This design was run with modified .lib files in place of the original ASAP7 PDK's. Gate delays, capacitances and power were changed (see the excerpt below), so these are not the results of the original ASAP7. The PDK's .lef, .gds and wire RC files are unchanged.

**config.mk**
```make
export PLATFORM = asap7
export DESIGN_NAME = mod2011_residue_accumulator
export DESIGN_NICKNAME = d
export VERILOG_FILES = /design/src/rtl/mod2011_residue_accumulator.sv
export SDC_FILE = /design/constraint.sdc
export NUM_CORES = 1
export LEC_CHECK = 0
export CAP_MARGIN = 10
export CORE_MARGIN = 1
export CORE_UTILIZATION = 25
export CORNER = TC
export DETAILED_ROUTE_END_ITERATION = 10
export DONT_BUFFER_PORTS = 1
export HOLD_SLACK_MARGIN = 3.0
export PLACE_DENSITY_LB_ADDON = 0.12
export RECOVER_POWER = 100
export SLEW_MARGIN = 20
export SYNTH_ARGS = -nofsm -noshare
export SYNTH_HDL_FRONTEND = slang
export SYNTH_SLANG_ARGS = --single-unit
export TC_NLDM_LIB_FILES = /design/modified/asap7sc7p5t_AO_RVT_TT_nldm_211120.lib /design/modified/asap7sc7p5t_INVBUF_RVT_TT_nldm_220122.lib /design/modified/asap7sc7p5t_OA_RVT_TT_nldm_211120.lib /design/modified/asap7sc7p5t_SIMPLE_RVT_TT_nldm_211120.lib /design/modified/asap7sc7p5t_SEQ_RVT_TT_nldm_220123.lib
```
**constraint.sdc**
```tcl
# times in ps, capacitances in fF
create_clock -name clk -period 1500 [get_ports clk]
set_clock_uncertainty 10 [all_clocks]
set_input_delay 150 -clock clk [delete_from_list [all_inputs] [get_ports clk]]
set_output_delay 150 -clock clk [all_outputs]
set_load 5 [all_outputs]
```
**src/rtl/mod2011_residue_accumulator.sv**
```systemverilog
// Serial modulo-MODULUS accumulator for chunk partial residues; emits the frame residue plus length/range flags.
// Optional input range checking is built when MOD_ACC_RANGE_CHECK_EN is defined.
module mod2011_residue_accumulator #(
  parameter int MODULUS    = 2011,
  parameter int RES_W      = 11,
  parameter int NUM_CHUNKS = 84,
  parameter int CNT_W      = 7
) (
  input  logic             clk,
  input  logic             rst,
  input  logic             in_valid,
  output logic             in_ready,
  input  logic [RES_W-1:0] in_data,
  input  logic             in_last,
  output logic             out_valid,
  input  logic             out_ready,
  output logic [RES_W-1:0] out_residue,
  output logic [CNT_W-1:0] out_count,
  output logic             out_len_err,
  output logic             out_range_err
);

  // Handshake: a beat transfers on a rising edge where in_valid && in_ready;
  // a result transfers on a rising edge where out_valid && out_ready.
  typedef enum logic {ACCUM = 1'b0, HOLD = 1'b1} state_t;

  state_t           state;
  state_t           state_next;
  logic [RES_W-1:0] acc;
  logic [CNT_W-1:0] cnt;
  logic             accept;
  logic             last_beat;
  logic             close;
  logic [RES_W:0]   sum;
  logic [RES_W:0]   reduced;
  logic [RES_W-1:0] acc_next;

  assign accept    = in_valid && in_ready;
  assign last_beat = (cnt == CNT_W'(NUM_CHUNKS - 1));
  assign close     = accept && (in_last || last_beat);

  // One conditional subtract: exact only while every beat is below MODULUS.
  assign sum      = {1'b0, acc} + {1'b0, in_data};
  assign reduced  = (sum >= (RES_W + 1)'(MODULUS)) ? sum - (RES_W + 1)'(MODULUS) : sum;
  assign acc_next = RES_W'(reduced);

  always_ff @(posedge clk) begin
    if (rst) begin
      state <= ACCUM;
    end else begin
      state <= state_next;
    end
  end

  always_comb begin
    state_next = state;
    in_ready   = 1'b0;
    out_valid  = 1'b0;
    case (state)
      ACCUM: begin
        in_ready = 1'b1;
        if (close) state_next = HOLD;
      end
      HOLD: begin
        out_valid = 1'b1;
        if (out_ready) state_next = ACCUM;
      end
      default: state_next = ACCUM;
    endcase
  end

  always_ff @(posedge clk) begin
    if (rst) begin
      acc         <= '0;
      cnt         <= '0;
      out_residue <= '0;
      out_count   <= '0;
      out_len_err <= 1'b0;
    end else if (close) begin
      out_residue <= acc_next;
      out_count   <= cnt + CNT_W'(1);
      out_len_err <= (in_last != last_beat);
      acc         <= '0;
      cnt         <= '0;
    end else if (accept) begin
      acc <= acc_next;
      cnt <= cnt + CNT_W'(1);
    end
  end

`ifdef MOD_ACC_RANGE_CHECK_EN
  logic range_hit;
  logic sticky;

  assign range_hit = (in_data >= RES_W'(MODULUS));

  always_ff @(posedge clk) begin
    if (rst) begin
      sticky        <= 1'b0;
      out_range_err <= 1'b0;
    end else if (close) begin
      out_range_err <= sticky | range_hit;
      sticky        <= 1'b0;
    end else if (accept) begin
      sticky <= sticky | range_hit;
    end
  end
`else
  assign out_range_err = 1'b0;
`endif

endmodule

```
**asap7_excerpts/config.mk**
```make
# From asap7/config.mk (excerpt)
# A value set with ?= is a default, which the design's own settings replace.
export DONT_USE_CELLS          = *x1p*_ASAP7* *xp*_ASAP7*
export DONT_USE_CELLS          += SDF* ICG*
export IO_PLACER_H             ?= M4
export IO_PLACER_V             ?= M5
export MIN_ROUTING_LAYER       ?= M2
export MIN_CLK_ROUTING_LAYER   ?= M4
export MAX_ROUTING_LAYER       ?= M7
```
**asap7_excerpts/tech.lef**
```lef
# From asap7/lef/asap7_tech_1x_201209.lef (excerpt)
LAYER M2
  TYPE ROUTING ;
  DIRECTION HORIZONTAL ;
  WIDTH 0.018 ;
  PITCH 0.045 0.036 ;
END M2
LAYER M3
  TYPE ROUTING ;
  DIRECTION VERTICAL ;
  PITCH 0.036 ;
  WIDTH 0.018 ;
END M3
LAYER M4
  TYPE ROUTING ;
  DIRECTION HORIZONTAL ;
  PITCH 0.048 ;
  WIDTH 0.024 ;
END M4
LAYER M5
  TYPE ROUTING ;
  DIRECTION VERTICAL ;
  PITCH 0.048 ;
  WIDTH 0.024 ;
END M5
LAYER M6
  TYPE ROUTING ;
  DIRECTION HORIZONTAL ;
  PITCH 0.064 ;
  WIDTH 0.032 ;
END M6
LAYER M7
  TYPE ROUTING ;
  DIRECTION VERTICAL ;
  PITCH 0.064 ;
  WIDTH 0.032 ;
  TYPE ROUTING ;
  DIRECTION VERTICAL ;
END M7
# From asap7/lef/asap7sc7p5t_28_R_1x_220121a.lef (excerpt)
SITE asap7sc7p5t
  CLASS CORE ;
  SIZE 0.054 BY 0.270 ;
END asap7sc7p5t
```
**asap7_excerpts/setRC.tcl**
```tcl
# From asap7/setRC.tcl (excerpt)
# Resistance in kohm and capacitance in fF, per um of wire. Final timing uses extracted values instead.
set_layer_rc -layer M2 -resistance 4.62311E-02 -capacitance 1.84542E-01
set_layer_rc -layer M3 -resistance 3.63251E-02 -capacitance 1.53955E-01
set_layer_rc -layer M4 -resistance 2.03083E-02 -capacitance 1.89434E-01
set_layer_rc -layer M5 -resistance 1.93005E-02 -capacitance 1.71593E-01
set_layer_rc -layer M6 -resistance 1.18619E-02 -capacitance 1.76146E-01
set_layer_rc -layer M7 -resistance 1.25311E-02 -capacitance 1.47030E-01
set_wire_rc -signal -resistance 3.23151E-02 -capacitance 1.73323E-01
set_wire_rc -clock -resistance 5.13971E-02 -capacitance 1.44549E-01
```
**asap7_excerpts/modified/cells.lib**
```liberty
/* modified .lib (not the original values) */
/* Excerpt of the modified library that the flow read. Cells: for some kinds of gate, the type with
   the most total area after synthesis (run 1). It also covers part of the worst setup path after
   layout (run 1). Delay tables are given for some arcs of that path, cut to the rows and columns
   near its slews and loads. Where several tables fit an arc's edges, the slowest sets its delay;
   tables that set no delay on this path are left out. The other tables are samples, cut to their
   first index points. All files have the units and conditions of the first. Everything else is left
   out. */
/* /design/modified/asap7sc7p5t_AO_RVT_TT_nldm_211120.lib (modified) */
library (asap7sc7p5t_AO_RVT_TT_nldm_211120) {
  delay_model : table_lookup;
  capacitive_load_unit (1,ff);
  leakage_power_unit : "1pW";
  time_unit : "1ps";
  voltage_unit : "1V";
  input_threshold_pct_fall : 50;
  input_threshold_pct_rise : 50;
  nom_voltage : 0.7;
  output_threshold_pct_fall : 50;
  output_threshold_pct_rise : 50;
  slew_lower_threshold_pct_fall : 10;
  slew_lower_threshold_pct_rise : 10;
  slew_upper_threshold_pct_fall : 90;
  slew_upper_threshold_pct_rise : 90;
  lu_table_template (delay_template_7x7_x1) {
    variable_1 : input_net_transition;
    variable_2 : total_output_net_capacitance;
  }
  cell (AO21x1_ASAP7_75t_R) {
    area : 0.08748;
    leakage_power () {
      value : 77.6531;
    }
    pin (Y) {
      direction : output;
      function : "(A1 * A2) + (B)";
    }
    pin (A1) {
      direction : input;
      capacitance : 0.500422;
    }
    pin (A2) {
      direction : input;
      capacitance : 0.513018;
    }
    pin (B) {
      direction : input;
      capacitance : 0.513663;
    }
  }
  cell (AOI22x1_ASAP7_75t_R) {
    area : 0.1458;
    pin (Y) {
      direction : output;
      function : "(!A1 * !B1) + (!A1 * !B2) + (!A2 * !B1) + (!A2 * !B2)";
      timing () {
        related_pin : "A2";
        timing_sense : negative_unate;
        timing_type : combinational;
        when : "(A1 * !B1 * B2)";
        cell_fall (delay_template_7x7_x1) {
          index_1 ("20, 40");
          index_2 ("1.44, 2.88");
          values ( \
            "12.6415, 16.3674", \
            "16.2905, 21.3474" \
          );
        }
      }
    }
    pin (A1) {
      direction : input;
      capacitance : 0.964125;
    }
    pin (A2) {
      direction : input;
      capacitance : 1.08492;
    }
    pin (B1) {
      direction : input;
      capacitance : 0.87971;
    }
    pin (B2) {
      direction : input;
      capacitance : 1.00922;
    }
  }
}
/* /design/modified/asap7sc7p5t_INVBUF_RVT_TT_nldm_220122.lib (modified) */
library (asap7sc7p5t_INVBUF_RVT_TT_nldm_211120) {
  lu_table_template (delay_template_7x7_x1) {
    variable_1 : input_net_transition;
    variable_2 : total_output_net_capacitance;
  }
  cell (BUFx2_ASAP7_75t_R) {
    area : 0.0729;
    leakage_power () {
      value : 65.4845;
    }
    pin (Y) {
      direction : output;
      function : "A";
      timing () {
        related_pin : "A";
        timing_sense : positive_unate;
        timing_type : combinational;
        cell_rise (delay_template_7x7_x1) {
          index_1 ("5, 10");
          index_2 ("1.44, 2.88");
          values ( \
            "26.5656, 31.7668", \
            "29.3542, 34.4461" \
          );
        }
      }
    }
    pin (A) {
      direction : input;
      capacitance : 0.55565;
    }
  }
  cell (INVx1_ASAP7_75t_R) {
    area : 0.04374;
    leakage_power () {
      value : 24.0446;
    }
    pin (Y) {
      direction : output;
      function : "!A";
      timing () {
        related_pin : "A";
        timing_sense : negative_unate;
        timing_type : combinational;
        cell_fall (delay_template_7x7_x1) {
          index_1 ("40, 80");
          index_2 ("1.44, 2.88");
          values ( \
            "23.7041, 32.6957", \
            "31.5448, 44.1515" \
          );
        }
      }
    }
    pin (A) {
      direction : input;
      capacitance : 0.51454;
    }
  }
}
/* /design/modified/asap7sc7p5t_OA_RVT_TT_nldm_211120.lib (modified) */
library (asap7sc7p5t_OA_RVT_TT_nldm_211120) {
  lu_table_template (delay_template_7x7_x1) {
    variable_1 : input_net_transition;
    variable_2 : total_output_net_capacitance;
  }
  cell (OA21x2_ASAP7_75t_R) {
    area : 0.10206;
    leakage_power () {
      value : 90.6892;
    }
    pin (Y) {
      direction : output;
      function : "(A1 * B) + (A2 * B)";
      timing () {
        related_pin : "A2";
        timing_sense : positive_unate;
        timing_type : combinational;
        cell_fall (delay_template_7x7_x1) {
          index_1 ("10, 20, 40");
          index_2 ("5.76, 11.52, 23.04");
          values ( \
            "53.17, 68.8432, 98.3433", \
            "58.074, 73.7216, 103.263", \
            "67.4715, 83.0278, 112.596" \
          );
        }
      }
    }
    pin (A1) {
      direction : input;
      capacitance : 0.499216;
    }
    pin (A2) {
      direction : input;
      capacitance : 0.526402;
    }
    pin (B) {
      direction : input;
      capacitance : 0.515389;
    }
  }
}
/* /design/modified/asap7sc7p5t_SIMPLE_RVT_TT_nldm_211120.lib (modified) */
library (asap7sc7p5t_SIMPLE_RVT_TT_nldm_211120) {
  lu_table_template (delay_template_7x7_x1) {
    variable_1 : input_net_transition;
    variable_2 : total_output_net_capacitance;
  }
  power_lut_template (power_template_7x7_x1) {
    variable_1 : input_transition_time;
    variable_2 : total_output_net_capacitance;
  }
  cell (AND2x2_ASAP7_75t_R) {
    area : 0.08748;
    leakage_power () {
      value : 74.893;
    }
    pin (Y) {
      direction : output;
      function : "(A * B)";
      timing () {
        related_pin : "A";
        timing_sense : positive_unate;
        timing_type : combinational;
        cell_fall (delay_template_7x7_x1) {
          index_1 ("10, 20, 40, 80, 160");
          index_2 ("1.44, 2.88");
          values ( \
            "24.5493, 28.1977", \
            "28.7241, 32.2406", \
            "36.228, 39.8457", \
            "47.4708, 51.3554", \
            "63.3077, 67.6072" \
          );
        }
      }
      internal_power () {
        related_pin : "B";
        rise_power (power_template_7x7_x1) {
          index_1 ("5, 10, 20");
          index_2 ("1.44, 2.88");
          values ( \
            "0.190856, 0.199496", \
            "0.187169, 0.195715", \
            "0.180529, 0.185489" \
          );
        }
      }
    }
    pin (A) {
      direction : input;
      capacitance : 0.347995;
    }
    pin (B) {
      direction : input;
      capacitance : 0.378952;
    }
  }
  cell (FAx1_ASAP7_75t_R) {
    area : 0.20412;
    pin (CON) {
      direction : output;
      function : "(!A * !B) + (!A * !CI) + (!B * !CI)";
      timing () {
        related_pin : "CI";
        timing_sense : negative_unate;
        timing_type : combinational;
        when : "(!A * B)";
        cell_rise (delay_template_7x7_x1) {
          index_1 ("5, 10, 20");
          index_2 ("1.44, 2.88");
          values ( \
            "24.1152, 35.4221", \
            "25.6188, 36.935", \
            "28.693, 39.9937" \
          );
        }
      }
    }
    pin (SN) {
      direction : output;
      function : "(A * B * !CI) + (A * !B * CI) + (!A * B * CI) + (!A * !B * !CI)";
    }
    pin (A) {
      direction : input;
      capacitance : 1.53465;
    }
    pin (B) {
      direction : input;
      capacitance : 1.67724;
    }
    pin (CI) {
      direction : input;
      capacitance : 1.25535;
    }
  }
  cell (MAJx2_ASAP7_75t_R) {
    area : 0.13122;
    leakage_power () {
      value : 96.3541;
    }
    pin (Y) {
      direction : output;
      function : "(A * B) + (A * C) + (B * C)";
    }
    pin (A) {
      direction : input;
      capacitance : 0.501999;
    }
    pin (B) {
      direction : input;
      capacitance : 0.947276;
    }
    pin (C) {
      direction : input;
      capacitance : 0.805568;
    }
  }
  cell (NAND2x1_ASAP7_75t_R) {
    area : 0.08748;
    leakage_power () {
      value : 69.339;
    }
    pin (Y) {
      direction : output;
      function : "(!A) + (!B)";
      timing () {
        related_pin : "A";
        timing_sense : negative_unate;
        timing_type : combinational;
        cell_rise (delay_template_7x7_x1) {
          index_1 ("5, 10");
          index_2 ("0.72, 1.44, 2.88");
          values ( \
            "10.4809, 13.4747, 19.314", \
            "12.2134, 15.3055, 21.1254" \
          );
        }
      }
    }
    pin (A) {
      direction : input;
      capacitance : 0.81195;
    }
    pin (B) {
      direction : input;
      capacitance : 0.812071;
    }
  }
  cell (NOR2x1_ASAP7_75t_R) {
    area : 0.08748;
    leakage_power () {
      value : 54.9821;
    }
    pin (Y) {
      direction : output;
      function : "(!A * !B)";
      timing () {
        related_pin : "A";
        timing_sense : negative_unate;
        timing_type : combinational;
        cell_rise (delay_template_7x7_x1) {
          index_1 ("5, 10, 20");
          index_2 ("0.72, 1.44, 2.88");
          values ( \
            "14.0542, 18.3027, 26.6724", \
            "16.3311, 20.6131, 29.0264", \
            "19.9461, 24.711, 33.1693" \
          );
        }
      }
    }
    pin (A) {
      direction : input;
      capacitance : 0.821115;
    }
    pin (B) {
      direction : input;
      capacitance : 0.834088;
    }
  }
  cell (OR3x1_ASAP7_75t_R) {
    area : 0.08748;
    leakage_power () {
      value : 37.5389;
    }
    pin (Y) {
      direction : output;
      function : "(A) + (B) + (C)";
      timing () {
        related_pin : "B";
        timing_sense : positive_unate;
        timing_type : combinational;
        cell_fall (delay_template_7x7_x1) {
          index_1 ("10, 20, 40");
          index_2 ("0.72, 1.44, 2.88");
          values ( \
            "40.5703, 45.6618, 54.0935", \
            "43.9719, 49.0655, 57.4924", \
            "50.3339, 55.4896, 63.9856" \
          );
        }
      }
    }
    pin (A) {
      direction : input;
      capacitance : 0.473207;
    }
    pin (B) {
      direction : input;
      capacitance : 0.44245;
    }
    pin (C) {
      direction : input;
      capacitance : 0.442678;
    }
  }
  cell (TIELOx1_ASAP7_75t_R) {
    area : 0.04374;
    leakage_power () {
      value : 0.629124;
    }
    pin (L) {
      direction : output;
      function : "0";
    }
  }
  cell (XNOR2x2_ASAP7_75t_R) {
    area : 0.16038;
    leakage_power () {
      value : 191.595;
    }
    pin (Y) {
      direction : output;
      function : "(A * B) + (!A * !B)";
      timing () {
        related_pin : "B";
        timing_sense : negative_unate;
        timing_type : combinational;
        when : "!A";
        cell_fall (delay_template_7x7_x1) {
          index_1 ("40, 80, 160");
          index_2 ("1.44, 2.88");
          values ( \
            "36.6808, 39.8476", \
            "41.5783, 44.7222", \
            "48.46, 51.6156" \
          );
        }
      }
      internal_power () {
        related_pin : "B";
        when : "!A";
        rise_power (power_template_7x7_x1) {
          index_1 ("5, 10");
          index_2 ("1.44, 2.88");
          values ( \
            "0.60232, 0.611961", \
            "0.59745, 0.606691" \
          );
        }
      }
    }
    pin (A) {
      direction : input;
      capacitance : 0.914296;
    }
    pin (B) {
      direction : input;
      capacitance : 0.883927;
    }
  }
}
/* /design/modified/asap7sc7p5t_SEQ_RVT_TT_nldm_220123.lib (modified) */
library (asap7sc7p5t_SEQ_RVT_TT_nldm_220123) {
  lu_table_template (delay_template_7x7) {
    variable_1 : input_net_transition;
    variable_2 : total_output_net_capacitance;
  }
  power_lut_template (passive_power_template_7x1) {
    variable_1 : input_transition_time;
  }
  cell (DFFHQNx1_ASAP7_75t_R) {
    area : 0.2916;
    leakage_power () {
      value : 87.3001;
    }
    pin (QN) {
      direction : output;
      function : "IQN";
      timing () {
        related_pin : "CLK";
        timing_sense : non_unate;
        timing_type : rising_edge;
        cell_rise (delay_template_7x7) {
          index_1 ("10, 20, 40");
          index_2 ("2.88, 5.76");
          values ( \
            "73.0991, 88.933", \
            "76.9771, 92.8123", \
            "83.4134, 99.2435" \
          );
        }
      }
    }
    pin (CLK) {
      direction : input;
      capacitance : 0.484231;
      internal_power () {
        when : "(!D * !QN)";
        fall_power (passive_power_template_7x1) {
          index_1 ("5, 10, 20");
          values ( \
            "0.516453, 0.513365, 0.508055" \
          );
        }
      }
    }
    pin (D) {
      direction : input;
      capacitance : 0.569998;
    }
    ff (IQN,IQNN) {
      clocked_on : "CLK";
      next_state : "!D";
    }
  }
}
```
The following results are with the modified .lib, not the original.
; Cells and area after synthesis (run 1), for the excerpt's cell types
[synth_cells_by_type]
columns = lib_cell, n, area_um2
row1 = DFFHQNx1, 38, 11.081
row2 = XNOR2x2, 21, 3.368
row3 = AND2x2, 34, 2.974
row4 = NAND2x1, 27, 2.362
row5 = OR3x1, 27, 2.362
row6 = INVx1, 47, 2.056
row7 = BUFx2, 27, 1.968
row8 = OA21x2, 16, 1.633
row9 = AO21x1, 15, 1.312
row10 = NOR2x1, 15, 1.312
row11 = MAJx2, 3, 0.394
row12 = AOI22x1, 2, 0.292
row13 = FAx1, 1, 0.204
row14 = TIELOx1, 1, 0.044
row15 = types not in the excerpt (26), 139, 16.330
row16 = all cells, 413, 47.691

; Slew, load and delay along the final worst setup path (run 1)
; Loads are pin plus wire capacitance. Wire resistance can move a delay away from a plain table lookup.
[layout_launch]
path_kind = reg-to-reg
launch_clk_at_ps = 93.3
[layout_path_arcs]
columns = lib_cell, pins, edges, input_wire_delay_ps, input_transition_ps, fanout, load_cap_fF, cell_delay_ps, t_out_ps
row1 = DFFHQNx1, CLK->QN, rise->rise, 0.0, 38.4, 6, 3.91, 88.4, 181.7
row2 = INVx1, A->Y, rise->fall, 0.2, 55.8, 3, 1.51, 27.3, 209.1
row3 = AND2x2, A->Y, fall->fall, 0.1, 30.7, 3, 2.34, 34.9, 244.1
row4 = FAx1, CI->CON, fall->rise, 0.1, 15.2, 3, 2.35, 34.3, 278.5
row5 = XNOR2x2, B->Y, rise->fall, 0.2, 62.2, 1, 0.87, 38.1, 316.9
row6 = XNOR2x2, B->Y, fall->rise, 0.1, 9.0, 6, 2.94, 28.5, 345.4
row7 = OR2x2, B->Y, rise->rise, 0.2, 17.3, 4, 2.24, 33.9, 379.6
row8 = OA21x2, B->Y, rise->rise, 0.2, 20.7, 4, 2.83, 44.7, 424.4
row9 = AOI22x1, A2->Y, rise->fall, 0.4, 28.3, 5, 2.83, 18.2, 442.9
row10 = OR5x1, C->Y, fall->fall, 0.3, 23.7, 2, 1.51, 73.5, 516.7
row11 = OA21x2, A2->Y, fall->fall, 0.1, 31.5, 22, 16.85, 90.2, 607.0
row12 = AND2x2, A->Y, fall->fall, 5.6, 105.7, 1, 0.61, 50.2, 662.8
row13 = OR3x1, B->Y, fall->fall, 0.0, 12.3, 1, 0.63, 40.7, 703.6
[layout_capture]
arrival_time_ps = 703.7
t_required_ps = 1582.1
path_slack_ps = 878.4

The following results are with the modified .lib, not the original.
==> reports/metrics.cfg, run 1 <==
[power_and_ir_drop]
leakagePower_uw = 0.0210
p_total_uw = 117
combPwrFrac = 0.532
power_density_nw_per_um2 = 2370
p_seq_frac = 0.309
irDropWorstVdd_mv = 0.451
switching_share = 0.399
net-switching-power_uw = 46.5
clockPowerShare = 0.159
p_int_uw = 70.1

[final_layout]
final_util = 0.264
design_area_sq_um = 49.2
drive_above_1_share = 0.305
area_growth_syn_to_layout_pct = 3.09
antenna_cells = 0
nNetsFinal = 409

[logic_synthesis]
synth_largest_area_cell = DFFHQNx1
synth_comb_area_leader = simple AND/OR/NAND/NOR gates
synth_top_cell_area_share = 0.232
syn_area_sq_um = 47.7
synth-simple-area-share = 0.359
ys.flop_type = DFFHQNx1
yosysWarnings = 1
synth_xor_xnor_area_share = 0.0773
yosysSeqAreaShare = 0.232
async_flop_share = 0
yosysMostFrequentCell = INVx1
ys_ff_latch = 38
netlist_instances = 413
synthTopCellsByCount = INVx1, DFFHQNx1, AND2x2
syn_avg_cell_area_sq_um = 0.115
yosys-top-cells-area = DFFHQNx1, XNOR2x2, AND2x2
synth-compound-area-share = 0.227
syn_nets = 430
synthAdderAreaFrac = 0.0125
ys_types = 40

[critical_path]
required_ps = 1582
endpoint_kind = flop
ff2ff_path_depth = 12
path_class = reg2reg
cp.arrival_ps = 704
startpoint_type = flop
path_max_fanout = 22

[routing]
dr_wl_m4_um = 58
highest_layer = M5
route.m3.wl_um = 550
wl_um = 1170
wl_per_cell_um = 2.37
drt_first_pass_iters = 3
drc = 0
drtAntennaViolNets = 0
via_count = 3523
via_per_inst = 7.15
drt-m2-wl_um = 514
dr.first_iter.drc_count = 65

[sta]
hold_violations = 0
max_slew_margin = 0.419
finalSetupViolCount = 0
max_freq_mhz = 1610
min_period_ps = 622
post-route-period-util = 0.414
rsz0062_at_grt = false
tightest_slew_ps = 186
setup_tns_ps = 0
slew_viol_final = 0
setup_ws_ps = 878

[clocking]
clk_pin_slew_ps = 38
root_buffer = BUFx4
postCtsSetupBuffers = 0
cts_tree = built
htree_num_levels = 2
cts_sinks = 38
cts_made_buffers = 5
cts_hold_buf = 0
clock_latency_ps = 93
cts-resized-gates = 0
cts_buffer_depth = 2

[floorplan]
io_pins = 38
start_util = 0.257
num_rows = 50
die_y_um = 15.8
die_width_um = 15.8
core_sq_um = 186
dieArea_sq_um = 250

[global_route]
grt.overflow.total = 0
grt_max_degree = 26
grt_pass1_wl_um = 1760
gr-usage-all-layers = 0.0565
grt_pass1_vias = 3293

[run]
drv_cap = 0

[placed_design]
gp_congestion = 0.522
io_buffers = 0
dp_hpwl_um = 854
place_ws_ps = 850
place_area_sq_um = 48.5

[min_path]
hold_depth = 1
hold_class = in2reg

[run_status]
outcome = finished clean

[power groups by stage]
stage | registers, uW | logic [uW] | clock network, uW
floorplan | 36.5 | 57.7 | 0
CTS | 36.2 | 62.5 | 19.3
detailed placement | 37.5 | 62.4 | 0
global placement | 37.5 | 62.5 | 0
finish | 36.1 | 62.0 | 18.5
global route | 36.5 | 65.5 | 20.3
[per-layer routing]
| layer | track usage | up-vias |
|---|---|---|
| M5 | 0.0157 | 0 |
| M2 | 0.131 | 1974 |
| M1 | - | 1406 |
| M3 | 0.111 | 112 |
| M6 | 0 | 0 |
| M7 | 0 | - |
| M4 | 0.0165 | 31 |
[critical path, stage by stage, from the launching register on]
cell	delay, ps
DFFHQNx1	88
INVx1	27
AND2x2	35
FAx1	34
XNOR2x2	38
XNOR2x2	28
OR2x2	34
OA21x2	45
AOI22x1	18
OR5x1	73
OA21x2	90
AND2x2	50
OR3x1	41
[stage by stage]
step           hold WS, ps  cells
2_1_floorplan         50.5    413
3_3_place_gp          52.6    485
3_5_place_dp          52.1    485
4_1_cts               25.1    493
5_1_grt               21.2    493
6_report              28.8    493
[placed cells by master (no fill, tap or decap), drive strengths merged, types with 5 or more instances in the layout]
cell type,Yosys,final
INV,48,51
DFFHQN,38,38
AND2,34,34
AND3,28,28
NAND2,27,27
OR3,27,27
XNOR2,21,21
AND4,21,21
OA21,16,16
AO21,15,15
NOR2,15,15
OR2,13,13
OR4,12,12
OA211,11,11
AO221,6,6
BUF,29,6
AO22,5,5
AOI21,5,5
[sequential cells by signal, indices dropped and copies added, names as in the netlist]
signal,cells
out_len_err,1
cnt,7
out_count,7
state,1
out_residue,11
acc,11
[final cells by class]
type	instances	area [sq um]
Fill cell	878	137
Clock buffer	5	0.510
Clock inverter	3	0.175
Tie cell	1	0.0437
Inverter	48	2.13
Timing Repair Buffer	1	0.0729
Sequential cell	38	11.1
Tap cell	100	2.92
Multi-Input combinational cell	297	32.2
[kinds of logic (layout without fill, tap and decap cells)]
kind of cell,after synthesis,after routing
AND/OR/NAND/NOR,185,185
AO/OA/AOI/OAI,85,85
buffers and inverters,77,57
flip-flops,38,38
XOR/XNOR,23,23
adder cells (fa/ha/maj),4,4
other,1,1
[path summary, 6_finish.rpt]
kind	startpoint	end	slack, ps
setup reg to reg	acc[0]	out_residue[4]	878
setup / recovery	acc[0]	out_residue[4]	878
hold reg to reg	out_len_err	out_len_err	50
hold / removal	rst	out_len_err	29
(Power assumes the default switching activity.)
==> run 2: changes to the inputs <==
--- a/config.mk
+++ b/config.mk
@@ -5,6 +5,7 @@
 export SDC_FILE = /design/constraint.sdc
 export NUM_CORES = 1
 export LEC_CHECK = 0
+export ABC_AREA = 1
 export CAP_MARGIN = 10
 export CORE_MARGIN = 1
 export CORE_UTILIZATION = 25
==> constraint.sdc (replaced) <==
# times in ps, capacitances in fF
create_clock -name clk -period 510 [get_ports clk]
set_clock_uncertainty 10 [all_clocks]
set_input_delay 51 -clock clk [delete_from_list [all_inputs] [get_ports clk]]
set_output_delay 51 -clock clk [all_outputs]
set_load 5 [all_outputs]
The following results are with the modified .lib, not the original.
==> run 2 against run 1 <==
- via count decreased by 27%
- count of clock-buffer cells in the layout unchanged
- die area decreased by 11%
- first-iteration DRC count decreased by 54%
- sequential cell count unchanged
- global-route usage decreased by 1.2 points
- synthesized cell count decreased by 18%
==> reports/metrics.cfg, run 2 <==
[run_status]
outcome = finished clean

[floorplan]
core_sq_um = 163
start_util = 0.254
dieArea_sq_um = 222
die_y_um = 14.9
num_rows = 47
die_width_um = 14.9
io_pins = 38

[placed_design]
dp_hpwl_um = 634
place_ws_ps = 89.5
io_buffers = 0
place_area_sq_um = 43.3
gp_congestion = 0.504

[global_route]
grt_pass1_wl_um = 1280
grt_pass1_vias = 2536
grt.overflow.total = 0
grt_max_degree = 28
gr-usage-all-layers = 0.0446

[clocking]
cts_buffer_depth = 2
cts_tree = built
postCtsSetupBuffers = 0
htree_num_levels = 2
cts_made_buffers = 5
root_buffer = BUFx4
clock_latency_ps = 92
cts_sinks = 38
clk_pin_slew_ps = 39

[power_and_ir_drop]
combPwrFrac = 0.509
irDropWorstVdd_mv = 1.19
leakagePower_uw = 0.0188
p_seq_frac = 0.308
net-switching-power_uw = 121
switching_share = 0.402
clockPowerShare = 0.183
power_density_nw_per_um2 = 6770
p_int_uw = 181

[routing]
wl_per_cell_um = 1.80
wl_um = 790
via_per_inst = 5.88
drc = 0
drt_first_pass_iters = 4
via_count = 2585
drtAntennaViolNets = 0
dr.first_iter.drc_count = 30

[sta]
min_period_ps = 450
setup_ws_ps = 59.8
rsz0062_at_grt = false
max_slew_margin = 0.321
tightest_slew_ps = 217
post-route-period-util = 0.883
setup_tns_ps = 0
finalSetupViolCount = 0
slew_viol_final = 0
timing.hold.ws_ps = 7.62
max_freq_mhz = 2220
hold_violations = 0

[logic_synthesis]
synth_largest_area_cell = DFFHQNx1
ys_types = 37
yosysSeqAreaShare = 0.267
yosysWarnings = 1
synthTopCellsByCount = INVx1, AOI21x1, DFFHQNx1
netlist_instances = 338
ys_ff_latch = 38
async_flop_share = 0
ys.flop_type = DFFHQNx1
syn_avg_cell_area_sq_um = 0.123
synth_top_cell_area_share = 0.267
syn_area_sq_um = 41.5
yosys-top-cells-area = DFFHQNx1, AOI21x1, XOR2x2
syn_nets = 355
yosysMostFrequentCell = INVx1

[final_layout]
drive_above_1_share = 0.254
layout_common_cells = INVx1, AOI21x1, DFFHQNx1, NAND2x1
nNetsFinal = 362
final_common_cell = INVx1
fillers = 758
multiInputGateArea_sq_um = 26.2
design_area_sq_um = 44.6
reg_top3 = acc x11, out_residue x11
area_growth_syn_to_layout_pct = 7.52
regArea_sq_um = 11.1
antenna_cells = 0

[min_path]
hold_class = in2reg

[critical_path]
path_max_fanout = 7
endpoint_kind = flop
path_class = reg2reg
rrSetupSlack_ps = 60
cp.arrival_ps = 515
required_ps = 575
startpoint_type = flop

[run]
drv_cap = 0

[run 2: changes by cell type after synthesis, moves of 8 or more]
cell	change
AND2x2	-26
AND3x1	-24
AND4x1	-20
AOI21x1	+52
BUFx2	-18
INVx1	+13
OA211x2	-9
OA21x2	-8
OAI21x1	+8
OR2x2	-13
OR3x1	-26
OR4x1	-12
XOR2x2	+20
[run 2: critical path, stage by stage (launching register included)]
cell      delay, ps
DFFHQNx1         83
NOR2x1           47
FAx1             40
INVx1            21
NAND2x1          18
AOI21x1          15
XOR2x2           29
NAND3x1          32
AOI211x1         51
INVx1            35
AOI21x1          13
XOR2x2           27
AOI21x1          10
[run 2: power by group through the flow]
| stage | Combinational (uW) | Clock (uW) | Sequential [uW] |
|---|---|---|---|
| 3_5_place_dp | 154 | 0 | 96.8 |
| 2_1_floorplan | 144 | 0 | 95.6 |
| 6_report | 154 | 55.4 | 93.0 |
| 3_3_place_gp | 154 | 0 | 97.0 |
| 4_1_cts | 157 | 57.8 | 93.2 |
| 5_1_grt | 162 | 59.9 | 93.6 |
[run 2: worst paths after layout]
| check | startpoint | end | cells past startpoint |
|---|---|---|---|
| worst max register to register | acc[0] | out_residue[8] | 12 |
| worst min register to register | acc[10] | acc[10] | 2 |
| worst max-delay path | acc[0] | out_residue[8] | 12 |
| worst min-delay path | in_data[10] | acc[10] | 5 |
[run 2: layout make-up]
cell class,instances,share of cell area
Clock buffer,5,0.0114
Clock inverter,3,0.00523
Inverter,64,0.0647
Multi-Input combinational cell,222,0.586
Sequential cell,38,0.248
Tap cell,94,0.0614
Tie cell,1,0.000980
Timing Repair Buffer,13,0.0216
[run 2: logic make-up (layout without fill, tap and decap cells)]
family,after synthesis,in the layout,synth area share
xor+xnor,37,37,0.143
fa+ha+maj,2,2,0.00808
buf+inv,77,85,0.0970
flops,38,38,0.267
compound gates,115,115,0.319
other cells,1,1,0.00105
simple gates,68,68,0.164
[run 2: stage by stage]
| stage | total power (uW) | util | instances |
|---|---|---|---|
| global placement | 251 | 0.265 | 421 |
| detailed placement | 251 | 0.265 | 421 |
| floorplan | 239 | - | 338 |
| finish | 302 | 0.274 | 440 |
| global route | 315 | 0.274 | 440 |
| CTS | 308 | 0.275 | 440 |
[run 2: timing repair]
item / 4_1_cts / 5_1_grt
setup endpoints to repair: 0 / 0
resized for setup: 0 / 0
hold buffers: 11 / 0
endpoints found under the hold margin: 22 / 0
[run 2: metal layers]
metal  share of wire  global-route usage  up-vias  wire length (um)
M6                 0                   0        0                 0
M7                 0                   0        -                 0
M5             0.034              0.0134        0                27
M1                 -                   -     1086                 -
M3              0.45              0.0861       82               359
M2              0.44               0.101     1389               349
M4             0.068              0.0171       28                54
==> run 3: changes to the inputs <==
--- a/config.mk
+++ b/config.mk
@@ -5,9 +5,8 @@
 export SDC_FILE = /design/constraint.sdc
 export NUM_CORES = 1
 export LEC_CHECK = 0
-export ABC_AREA = 1
 export CAP_MARGIN = 10
-export CORE_MARGIN = 1
+export CORE_MARGIN = 1.5
 export CORE_UTILIZATION = 25
 export CORNER = TC
 export DETAILED_ROUTE_END_ITERATION = 10
The following results are with the modified .lib, not the original.
==> run 3 against run 2 <==
- the flow now finishes with violations (negative setup slack)
- power grew 32%
- hold slack better by 0.81 ps
- count of clock-buffer cells in the layout unchanged
- sequential power is 12% higher
- setup slack worse by 90 ps
- utilization rose by 1.8 points
- via count rose by 46%
- critical path type unchanged
- cell count up 24%
- die area rose by 28%
- critical path depth is 1 lower
- sequential cell count stayed put
==> reports/metrics.cfg, run 3 (synthesis gave the netlist of run 1 again) <==
[global_route]
busiest_layer = M2
grt.overflow.total = 0
grt_use_m4 = 0.0163
gr-usage-all-layers = 0.0521
grt_pass1_vias = 3516
grt_pass1_wl_um = 1870
grtUsagem2 = 0.120
grt_max_degree = 25
m3_usage = 0.102

[sta]
max_slew_margin = 0.636
rsz0062_at_grt = true
max_freq_mhz = 1850
tightest_slew_ps = 117
finalSetupViolCount = 15
slew_viol_final = 0
timing.hold.ws_ps = 8.43
setup_ws_ps = -29.9
hold_violations = 0
post-route-period-util = 1.06
min_period_ps = 540

[clocking]
clk_pin_slew_ps = 42
cts_sinks = 38
htree_num_levels = 2
root_buffer = BUFx4
cts_made_buffers = 5
cts_tree = built
cts_buffer_depth = 2
clock_latency_ps = 95

[critical_path]
cp.buffers_inverters = 1
slowest_delay_ps = 86
startpoint_type = flop
path_cells = INVx2, AND2x4, FAx1, OA22x2, AO22x2, OA211x2, XOR2x2, OR5x1, OA21x2, AND3x1, OR4x1
endpoint_kind = flop
cp.arrival_ps = 623
path_class = reg2reg
setup.worst_path.start = acc[0]
cp_slowest_cell = OR5x1
cp_top_family = compound AO/OA/AOI/OAI gates
r2r-start = acc[0]
path_max_fanout = 6
required_ps = 594

[routing]
via_count = 3783
wl_um = 1220
dr.first_iter.drc_count = 113
wl_per_cell_um = 2.23
drtAntennaViolNets = 0
drc = 0
drt_first_pass_iters = 4
via_per_inst = 6.92

[placed_design]
dp_hpwl_um = 905
place_ws_ps = -55.3
io_buffers = 0
place_area_sq_um = 52.0
gp_congestion = 0.522

[final_layout]
reg_top3 = acc x11, out_residue x11
layout_common_cells = INVx1, DFFHQNx1, BUFx3, AND2x2, AND3x1
area_growth_syn_to_layout_pct = 13.5
antenna_cells = 0
regArea_sq_um = 11.1
fillers = 919
design_area_sq_um = 54.2
final_common_cell = INVx1
nNetsFinal = 463
multiInputGateArea_sq_um = 32.8
drive_above_1_share = 0.398

[power_and_ir_drop]
irDropWorstVdd_mv = 1.27
leakagePower_uw = 0.0243
p_total_uw = 400
power_density_nw_per_um2 = 7380

[floorplan]
start_util = 0.257
num_rows = 50
die_width_um = 16.8
die_y_um = 16.8
core_sq_um = 186
io_pins = 38
dieArea_sq_um = 283

[min_path]
hold_class = in2reg
min_from = in_valid

[run]
drv_cap = 0

[run_status]
outcome = complete, but fails checks
violations = negative setup slack

==> run 3: timing repair <==
action                                  in CTS  in global routing
pin swaps                                   16                 11
hold endpoints to repair                    24                  1
hold buffers                                10                  1
gates resized for setup                      1                  1
setup buffers                                1                  1
gates cloned                                 3                  0
endpoints found under the setup margin      15                 21
==> run 3: power breakdown <==
part | internal, uW | switching, uW
sequential | 95.7 | 8.52
clock | 24.5 | 35.9
combinational | 127 | 109
total | 247 | 153
==> run 3: worst paths after layout <==
path | slack, ps | end | depth (start not counted)
min | 8 | cnt[1] | 3
min reg2reg | 71 | acc[8] | 2
max | -30 | out_residue[3] | 11
max reg2reg | -30 | out_residue[3] | 11
==> run 3: stage by stage <==
stage	TNS [ps]	std cells	utilization
after CTS	-339	545	0.291
after global placement	-502	523	0.280
after global routing	-644	547	0.291
after floorplan	-384	413	-
final	-292	547	0.291
after detailed placement	-571	523	0.280
==> run 3: cell type report <==
type / count / share of cell area
clock buffers: 5 / 0.00942
clock inverters: 3 / 0.00539
inverters: 48 / 0.0396
multi-input cells: 300 / 0.607
flip-flops and latches: 38 / 0.205
well taps: 100 / 0.0539
tie cells: 1 / 0.000808
repair buffers: 52 / 0.0797
==> run 3: layer usage <==
layer  wire, um  part of all wire  vias up
M6            0                 0        0
M5           37             0.030        0
M7            0                 0        -
M4           73             0.060       31
M1            -                 -     1520
M2          529              0.43     2072
M3          581              0.48      160
==> run 3: worst min-delay path: cells and delay by family <==
kind | cells | cell delay (ps)
and+or+nand+nor | 3 | 84
